===== config.mk =====
export PLATFORM = ihp-sg13g2
export DESIGN_NAME = mem_wb_skid_reg
export DESIGN_NICKNAME = d
export VERILOG_FILES = /design/src/rtl/mem_wb_skid_reg.sv
export SDC_FILE = /design/constraint.sdc
export NUM_CORES = 1
export LEC_CHECK = 0
export CORE_MARGIN = 20
export CORE_UTILIZATION = 25
export DETAILED_ROUTE_END_ITERATION = 7
export DONT_BUFFER_PORTS = 1
export PLACE_DENSITY = 0.44
export SLEW_MARGIN = 20
export SYNTH_ARGS = -nofsm -noshare
export SYNTH_HDL_FRONTEND = slang
export SYNTH_SLANG_ARGS = --single-unit

===== constraint.sdc =====
create_clock -name clk -period 5.6 [get_ports clk]
set_input_delay 1.12 -clock clk [delete_from_list [all_inputs] [get_ports clk]]
set_output_delay 1.12 -clock clk [all_outputs]
set_load 0.05 [all_outputs]

===== src/rtl/mem_wb_skid_reg.sv =====
// MEM->WB pipeline register with valid/ready handshake and a 2-entry skid buffer.
// mem_ready is a flop, so MEM never sees a combinational path from wb_ready.
module mem_wb_skid_reg #(
  parameter int XLEN    = 32,
  parameter int RD_W    = 5,
  parameter int WBSEL_W = 2,
  parameter int CNT_W   = 32
) (
  input  logic               clk,
  input  logic               rst,
  input  logic               flush,
  input  logic               mem_valid,
  output logic               mem_ready,
  input  logic               mem_NoP_en,
  input  logic               mem_RegWEn,
  input  logic [RD_W-1:0]    mem_rd,
  input  logic [WBSEL_W-1:0] mem_WBSel,
  input  logic [XLEN-1:0]    mem_pc,
  input  logic [XLEN-1:0]    mem_ALU_out,
  input  logic [XLEN-1:0]    mem_ReadData,
  output logic               wb_valid,
  input  logic               wb_ready,
  output logic               wb_NoP_en,
  output logic               wb_RegWEn,
  output logic [RD_W-1:0]    wb_rd,
  output logic [WBSEL_W-1:0] wb_WBSel,
  output logic [XLEN-1:0]    wb_pc,
  output logic [XLEN-1:0]    wb_ALU_out,
  output logic [XLEN-1:0]    wb_ReadData,
  output logic [CNT_W-1:0]   retire_cnt,
  output logic [CNT_W-1:0]   bubble_cnt
);

  typedef struct packed {
    logic               nop;
    logic               regwen;
    logic [RD_W-1:0]    rd;
    logic [WBSEL_W-1:0] wbsel;
    logic [XLEN-1:0]    pc;
    logic [XLEN-1:0]    alu;
    logic [XLEN-1:0]    rdata;
  } entry_t;

  entry_t           main_r;
  entry_t           skid_r;
  entry_t           main_nxt_s;
  entry_t           skid_nxt_s;
  entry_t           in_s;
  logic             main_valid_r;
  logic             skid_valid_r;
  logic             mem_ready_r;
  logic             main_valid_nxt_s;
  logic             skid_valid_nxt_s;
  logic             accept_s;
  logic             consume_s;
  logic             retire_s;
  logic             bubble_s;
  logic [CNT_W-1:0] retire_cnt_r;
  logic [CNT_W-1:0] bubble_cnt_r;

  // Pack the incoming MEM entry and derive handshake events.
  always_comb begin
    in_s.nop    = mem_NoP_en;
    in_s.regwen = mem_RegWEn;
    in_s.rd     = mem_rd;
    in_s.wbsel  = mem_WBSel;
    in_s.pc     = mem_pc;
    in_s.alu    = mem_ALU_out;
    in_s.rdata  = mem_ReadData;
    accept_s    = mem_valid & mem_ready_r;
    consume_s   = main_valid_r & wb_ready;
    retire_s    = consume_s & ~main_r.nop;
    bubble_s    = wb_ready & (~main_valid_r | main_r.nop);
  end

  // Next-state logic for the (main, skid) occupancy pair and payloads.
  always_comb begin
    main_nxt_s       = main_r;
    skid_nxt_s       = skid_r;
    main_valid_nxt_s = main_valid_r;
    skid_valid_nxt_s = skid_valid_r;
    if (flush) begin
      main_valid_nxt_s = 1'b0;
      skid_valid_nxt_s = 1'b0;
    end else begin
      case ({main_valid_r, skid_valid_r})
        2'b00: begin
          if (accept_s) begin
            main_nxt_s       = in_s;
            main_valid_nxt_s = 1'b1;
          end else begin
            main_valid_nxt_s = 1'b0;
          end
        end
        2'b10: begin
          if (accept_s && consume_s) begin
            main_nxt_s = in_s;
          end else if (accept_s) begin
            skid_nxt_s       = in_s;
            skid_valid_nxt_s = 1'b1;
          end else if (consume_s) begin
            main_valid_nxt_s = 1'b0;
          end else begin
            main_valid_nxt_s = 1'b1;
          end
        end
        2'b11: begin
          if (consume_s) begin
            main_nxt_s       = skid_r;
            skid_valid_nxt_s = 1'b0;
          end else begin
            skid_valid_nxt_s = 1'b1;
          end
        end
        // (0,1) cannot occur; fall back to empty if it ever does.
        default: begin
          main_valid_nxt_s = 1'b0;
          skid_valid_nxt_s = 1'b0;
        end
      endcase
    end
  end

  // State, payload and ready registers.
  always_ff @(posedge clk or posedge rst) begin
    if (rst) begin
      main_r       <= '0;
      skid_r       <= '0;
      main_valid_r <= 1'b0;
      skid_valid_r <= 1'b0;
      mem_ready_r  <= 1'b1;
    end else begin
      main_r       <= main_nxt_s;
      skid_r       <= skid_nxt_s;
      main_valid_r <= main_valid_nxt_s;
      skid_valid_r <= skid_valid_nxt_s;
      mem_ready_r  <= ~skid_valid_nxt_s;
    end
  end

  // Retire and bubble counters; wrap naturally and ignore flush.
  always_ff @(posedge clk or posedge rst) begin
    if (rst) begin
      retire_cnt_r <= '0;
      bubble_cnt_r <= '0;
    end else begin
      if (retire_s) begin
        retire_cnt_r <= retire_cnt_r + {{(CNT_W-1){1'b0}}, 1'b1};
      end
      if (bubble_s) begin
        bubble_cnt_r <= bubble_cnt_r + {{(CNT_W-1){1'b0}}, 1'b1};
      end
    end
  end

  // Stale payload is masked by the valid bit so forwarding sees no write.
  assign mem_ready   = mem_ready_r;
  assign wb_valid    = main_valid_r;
  assign wb_NoP_en   = ~main_valid_r | main_r.nop;
  assign wb_RegWEn   = main_valid_r & ~main_r.nop & main_r.regwen;
  assign wb_rd       = main_r.rd;
  assign wb_WBSel    = main_r.wbsel;
  assign wb_pc       = main_r.pc;
  assign wb_ALU_out  = main_r.alu;
  assign wb_ReadData = main_r.rdata;
  assign retire_cnt  = retire_cnt_r;
  assign bubble_cnt  = bubble_cnt_r;

endmodule


==> results.md, run 1 <==
Power and ir drop:
- In this run the power density over the cells is between 200 and 250 mW/mm2.
- IR analysis of the VDD net gives a maximum drop of between 1.5 and 2 mV.
- The static leakage power is between 4 and 5 uW.

STA:
- The final number of hold-violating endpoints is 0.
- The fmax is ~350 MHz.
- Summed over all failing endpoints, the final setup total negative slack is 0 ns.
- Setup repair after global routing left no endpoint under its margin.
- The max-fanout violation count is 0.
- The final period demand of the worst path is 2.84 ns.
- The relative slew slack is about three quarters.
- The max-slew violation total from the final report was 0.
- The final clock period utilization by the worst path is 50.8%.
- Clock skew on the completed layout was measured at between 0.005 and 0.006 ns.
- The transition time of the tightest slew-check pin is roughly 0.58 ns.
- The number of setup violations in the final report is 0.

Yosys:
- The number of nets handed over by synthesis was 1,269.
- The part of the Yosys area used for sequential elements is between 60 and 70%.
- The commonest cells after synthesis are 277 x dfrbpq_1, 211 x a21oi_1, 160 x buf_1.
- The flip-flop and latch count after synthesis is between 200 and 300.
- In this run the cell area of the synthesized design comes to approximately 0.022 mm2.
- The synthesized design spends more area on one cell type than any other, namely dfrbpq_1.
- The mean post-synth cell area is between 15 and 20 um2.
- Ranked by total cell area, the synthesized netlist is headed by dfrbpq_1 60%, a21oi_1 8.5%, mux2_1 8.5%, buf_1 5.2%, and2_1 4.5%.
- The number of different library cells used by synthesis comes to 27.
- The share of the synthesized area in the top cell type is ~60%.
- The warning count from the yosys run is 1.
- The most instantiated flip-flop cell in the synthesis netlist is dfrbpq_1.
- The most common cell in the netlist is dfrbpq_1.
- The instance count of the mapped netlist is roughly 1,200.

Place:
- The HPWL after detailed placement is around 37,000 um.
- The count of buffers added on input and output ports is 0.
- Routability-driven placement finished with a final weighted congestion of around 0.52.

Clock network:
- The number of buffers created by CTS is 44.
- The number of resized instances in the post-cts repair step is 0.
- After clock tree synthesis, the clock-pin slew on the worst setup and hold paths is roughly 0.030 ns.
- TritonCTS built the clock tree.
- Buffers inserted to repair hold after CTS numbered 0.
- Clock tree synthesis found a total of about 280 sinks.
- The count of buffers added by post-CTS timing repair for setup is 0.
- The largest buffer count on any clock path is 3.
- At the later pin of the worst-skew pair, clock insertion delay measures between 0.2 and 0.3 ns.
- The root cell of the clock tree is buf_16.
- The number of H-tree levels is 3.

Floorplan:
- In this run the core area contains 78 standard-cell rows.
- Measured along the x axis, the die boundary spans approximately 340 um.
- The die covers approximately 0.12 mm2.
- The initial utilization of the core area, before any placement, comes to roughly a quarter.
- The die height is 340 um.
- The number of well-tap cells placed is 0.
- The core box area is roughly 0.09 mm2.
- 281 I/O pins were placed.

Drt:
- The DRC violation count after routing is 0.
- After detailed routing, the wire length on Metal2 is ~26,000 um.
- The residual antenna-violating net count after detailed routing is 0.
- After detailed routing, the average wire length per cell comes to 41.3 um.
- The number of iterations in the first detailed-routing pass is 5.
- Detailed routing inserted a total of ~7,800 vias.
- The average via count per standard cell is roughly 6.7.
- The detailed router's first-iteration violation count is 320.
- Detailed routing placed a total of 22,000 um of wire on Metal3.
- Detailed routing placed a total of between 200 and 250 um of wire on Metal4.
- The total wire length is roughly 48,000 um.

Critical path:
- The number of buffers and inverters on the critical path is 4.
- The slowest stage of the critical path belongs to the cell nor3_1.
- The arrival time at the worst endpoint is 3.00 ns.
- In this design, the largest share of critical-path delay is due to buffers and inverters.
- The kind of end point of the critical path is a flip-flop.
- The critical path is of the in -> reg type.
- For the worst setup path, the data required time is 5.75 ns.
- The signal on the critical path passes through nor2b_1 -> nand2_1 -> nor3_1 -> buf_2 -> buf_1 -> buf_1 -> buf_1 -> mux2_1.
- The launching element type of the critical path is an input pin.
- In this design, the stage delay of the slowest critical-path cell is ~0.46 ns.
- The largest fanout of any net on the critical path is 8.
- The critical path's most frequent cell is buf_1.

Final layout:
- For this run, the post-layout net count is around 1,300.
- The core occupancy in the finished layout is between 20 and 30%.
- The ratio of cells with drive above 1 in the final layout is under 10%.
- 0 antenna diodes ended up in the layout.
- The area growth from synthesis to layout is 8.13%.

GRT:
- Summed over all layers, the global routing overflow is 0.
- The total routing resource utilization after global routing is between 5 and 6%.
- The number of global-route vias before repair is approximately 8,400.
- The initial antenna violation count was 0.
- The pin count of the biggest net entering global routing is 9.
- The first global-routing pass estimated around 69,000 um of wire.

Run status:
- The run finished with clean final reports.

Min path:
- The path class of the tightest hold or removal check is reg -> reg.

Flow run:
- The count of maximum capacitance violations is 0.
[registers in the layout, summed over array words and instances (netlist names)]
register      count
wb_rd             5
retire_cnt       32
wb_ReadData      32
skid_valid_r      1
wb_valid          1
bubble_cnt       32
wb_WBSel          2
skid_r          105
mem_ready         1
wb_ALU_out       32
main_r            2
wb_pc            32
[power by group]
| part | internal (uW) | switching [uW] | total, uW |
|---|---|---|---|
| clock | 1280 | 626 | 1910 |
| combinational | 160 | 126 | 286 |
| sequential | 3120 | 434 | 3550 |
[path summary, 6_finish.rpt]
kind	from	endpoint	slack (ns)	depth (start not counted)
setup / recovery	mem_valid	skid_r[19]	2.76	8
hold / removal	main_r[103]	main_r[103]	0.31	2
setup reg to reg	wb_valid	skid_r[19]	3.19	7
hold reg to reg	main_r[103]	main_r[103]	0.31	2
max in group asynchronous	rst	skid_r[23]	3.23	6
min in group asynchronous	rst	wb_pc[11]	1.12	1
[cells by family (layout without fill, tap and decap cells)]
group	after synthesis	count (layout)	share of synthesized area, %
buffers and inverters	187	189	6.33
AOI/OAI and AO/OA	214	214	8.64
xor gates and xnor gates	64	64	4.13
muxes	105	105	8.47
DFF	277	277	60.4
and+or+nand+nor	312	312	12.1
[cell type report]
| cell class | count | area, um2 |
|---|---|---|
| clock buffer | 50 | 2250 |
| fill | 5798 | 64000 |
| sequential | 277 | 13600 |
| multi-input combinational | 695 | 7490 |
| inverter | 12 | 72.6 |
| timing repair buffer | 127 | 933 |
[layout by cell type, fill, tap and decap left out, drive strengths merged, types with 3 or more instances in the layout]
| master | Yosys | final |
|---|---|---|
| xnor2 | 48 | 48 |
| nand3 | 16 | 16 |
| a21oi | 211 | 211 |
| and3 | 7 | 7 |
| buf | 175 | 177 |
| nor3 | 7 | 7 |
| and2 | 111 | 111 |
| inv | 12 | 12 |
| nand4 | 15 | 15 |
| nor4 | 4 | 4 |
| mux2 | 105 | 105 |
| nand2 | 25 | 25 |
| o21ai | 3 | 3 |
| xor2 | 16 | 16 |
| dfrbpq | 277 | 277 |
| nor2 | 112 | 112 |
| and4 | 8 | 8 |
[routing by layer]
layer   vias to the layer above  GRT usage (%)  share of wire [%]
Metal5                        -              0                  0
Metal4                        0              0               0.49
Metal3                       48           9.01                 46
Metal2                     3688           12.8                 54
Metal1                     4020              -                  -
[worst register-to-register path, stage delays in order, from the launching register on]
cell,delay [ns]
dfrbpq_1,0.40
nand2b_1,0.18
nor3_1,0.50
buf_2,0.28
buf_1,0.20
buf_1,0.26
buf_1,0.26
mux2_1,0.21
[metrics by stage]
| stage | instances | total power (uW) | area (um2) | hold slack (ns) | setup WS (ns) |
|---|---|---|---|---|---|
| floorplan | 1159 | 3800 | 22500 | 0.279 | 1.91 |
| CTS | 1161 | 5800 | 24300 | 0.304 | 2.60 |
| detailed placement | 1111 | 3870 | 22100 | 0.297 | 2.27 |
| global route | 1161 | 5930 | 24300 | 0.320 | 2.54 |
| finish | 1161 | 5750 | 24300 | 0.306 | 2.76 |
| global placement | 1111 | 3870 | 22100 | 0.296 | 2.42 |
Power figures use the tool's default switching activity.
==> run 2: changes to the inputs <==
Settings changed: PLACE_DENSITY 0.44 to 0.42.
Clock period 5.6 ns to 2.95 ns, I/O delays scaled along.
==> results.md, run 2 (synthesized netlist as in run 1, its figures left out) <==
STA:
- The max-fanout violation count is 0 (unchanged).
- Based on the critical path, the design can be clocked at up to 506 MHz.
- The worst path setup slack after routing is 0.974 ns (-1.78 ns).
- The worst setup skew after layout is 0.00355 ns (-0.00168 ns).
- The final number of hold-violating endpoints is 0 (unchanged).
- The number of setup violations in the final report is 0 (unchanged).
- The tightest hold margin is 0.313 ns (+0.00724 ns).
- Setup repair after global routing left no endpoint under its margin.
- For the finished layout, the period the worst path requires is a little under 2 ns.
- The max-slew violation total from the final report was 0 (unchanged).
- The relative slew slack is 81.3% (+4.6 points).
- The sum of negative setup slack is 0 ns (unchanged).
- The transition time of the tightest slew-check pin is 0.470 ns (-0.115 ns).
- The final critical path takes up 67.0% of the cycle.

Clock network:
- The clock transition at the register clock pins on the worst setup and hold paths after CTS is 0.03 ns (about the same).
- Clock tree synthesis selected as its root buffer the cell buf_16.
- The number of buffers created by CTS is 44 (unchanged).
- The clock sink count is 277 (unchanged).
- The largest buffer count on any clock path is 3 (unchanged).
- The number of resized instances in the post-cts repair step is 0 (unchanged).
- The number of H-tree levels is 3 (unchanged).
- The count of buffers added by post-CTS timing repair for setup is 0 (unchanged).
- The number of hold buffers added after cts came to 0 (unchanged).
- TritonCTS built the clock tree.
- The later-pin clock latency in the skew report is 0.28 ns (about the same).

Final layout:
- The register area is 0.0136 mm2 (unchanged).
- The largest register by flop count is skid_r.
- The area occupied by multi-input gates is 0.00749 mm2 (unchanged).
- The area growth from synthesis to layout is 8.89%.
- The number of flip-flops in the largest register was 105 (unchanged).
- The leading cell type in the layout, fill and taps excluded is dfrbpq_1.
- The library cells used most frequently in the layout, excluding fill and tap cells, are 277 x dfrbpq_1, 211 x a21oi_1, 131 x buf_1, 112 x nor2_1, 111 x and2_1.
- The filler cell count in the final layout is 5,785 (-0.22%).
- The final design instance area without fill is 0.0245 mm2 (+0.70%).
- The ratio of cells with drive above 1 in the final layout came to 5.53% (+0.28 points).
- The post-layout net count is 1,281 (+1.1%).
- The final antenna diode count came to 0 (unchanged).

Floorplan:
- The core box area is 0.0883 mm2 (unchanged).
- The die area was 0.116 mm2 (unchanged).
- The die height came to 340 um (unchanged).
- The number of standard-cell rows in the floorplan was 78 (unchanged).
- The number of well-tap cells placed is 0 (unchanged).
- The die outline width came to 340 um (unchanged).
- The count of boundary I/O pins is 281 (unchanged).
- The starting density of the core is 25.5% (unchanged).

Flow run:
- The count of maximum capacitance violations is 0 (unchanged).

GRT:
- The total routing resource utilization after global routing is 5.52% (+0.15 points).
- The global routing's busiest layer is Metal2.
- The wire length of the first global-routing pass came to 70,800 um (+2.5%).
- The Metal2 capacity usage during global routing is 13.3% (+0.44 points).
- The Metal3 usage in global routing is 9.20% (+0.19 points).
- The number of global-route vias before repair is 8,489 (+0.86%).
- The pin count of the biggest net entering global routing is 9 (unchanged).
- The initial antenna violation count was 0 (unchanged).
- The Metal4 track utilization from global routing is 0% (unchanged).
- The global-route congestion overflow total is 0 (unchanged).

Critical path:
- The end of the worst register-to-register path is retire_cnt[30].
- The arrival time at the worst endpoint is 2.13 ns (-0.87 ns).
- The launching element type of the critical path is a flip-flop.
- The startpoint of the worst-slack reg-to-reg timing path is wb_valid.
- The worst setup path is of the reg -> reg kind.
- The cell count of the worst reg-to-reg path was 7 (unchanged).
- The data required time of the worst path is 3.10 ns (-2.65 ns).
- The largest fanout of any net on the critical path is 8 (unchanged).
- The worst setup path is captured at a flip-flop.
- The slack of the worst reg-to-reg path is 0.97 ns (-2.22 ns).

Power and ir drop:
- The power density over the cells was 447 mW/mm2 (+89%).
- The peak supply drop came to 3.83 mV (+120%).
- The static leakage power is 4.15 uW (about the same).

Min path:
- The number of cells traversed by the worst hold path is 1 (-1).
- The worst hold path begins at skid_r[58].
- The worst hold path belongs to the class reg -> reg.
- The path with the worst hold slack has its endpoint at skid_r[58].

Drt:
- The detailed router's first-iteration violation count is 338 (+5.6%).
- The detailed-route via count came to 7,843 (+1.1%).
- The average via count per standard cell is 6.67 (about the same).
- The number of iterations in the first detailed-routing pass is 5 (unchanged).
- The average routed wire per standard cell is 41.7 um (+1.1%).
- The total wire length is 49,000 um (+2.3%).
- The DRC violation count after routing was 0 (unchanged).
- The residual antenna-violating net count after detailed routing is 0 (unchanged).

Place:
- The post-placement cell area came to 0.0222 mm2 (+0.77%).
- The count of input and output buffers is 0 (unchanged).
- The worst slack at placement is 0.652 ns (-1.62 ns).
- The HPWL after detailed placement is 38,700 um (+3.6%).
- The routability congestion estimate is 0.519 (-0.61%).

Run status:
- The flow ran to the end, and the final reports show no timing, DRC or antenna violations.
==> run 2: changes by cell type in the layout (fill, tap and decap cells not counted) <==
cell   delta
buf_1    +10
buf_8     +4
inv_2     -1
inv_4     +1
==> run 2: layout make-up <==
class / count / area share (%)
clock buffers: 50 / 9.18
multi-input cells: 695 / 30.6
flip-flops and latches: 277 / 55.4
inverters: 12 / 0.311
repair buffers: 141 / 4.49
==> run 2: per-stage QoR <==
step                util, %  instances  power (uW)
floorplan                 -       1159        7190
global placement       25.2       1125        7360
detailed placement     25.2       1125        7360
CTS                    27.7       1175       11000
global route           27.7       1175       11300
finish                 27.7       1175       10900
==> run 2: how the worst max path moves through the flow <==
stage / start / end / slack, ns / cells past startpoint
global placement: mem_valid / wb_pc[21] / 0.70 / 9
CTS: wb_valid / wb_ReadData[13] / 0.94 / 9
finish: wb_valid / retire_cnt[30] / 0.97 / 7
detailed placement: mem_valid / wb_ReadData[13] / 0.65 / 9
global route: wb_valid / retire_cnt[29] / 0.81 / 7
floorplan: rst / bubble_cnt[0] / 0.94 / 1
==> run 2: power by group <==
group / internal, uW / switching, uW / total (uW)
clock network: 2440 / 1190 / 3640
logic: 309 / 237 / 546
registers: 5920 / 834 / 6750
total: 8660 / 2270 / 10900
==> run 2: worst max-delay path, stage by stage (launching register included) <==
cell and delay, ns:
dfrbpq_1 0.40, nor2b_2 0.33, inv_4 0.13, or2_1 0.18
nor4_2 0.29, buf_1 0.23, nand4_1 0.17, xnor2_1 0.12
==> run 2: per-layer routing <==
metal | routed length, um | share of wire (%)
Metal2 | 26400 | 54
Metal3 | 22400 | 46
Metal4 | 181 | 0.37
Metal5 | 18 | 0.037
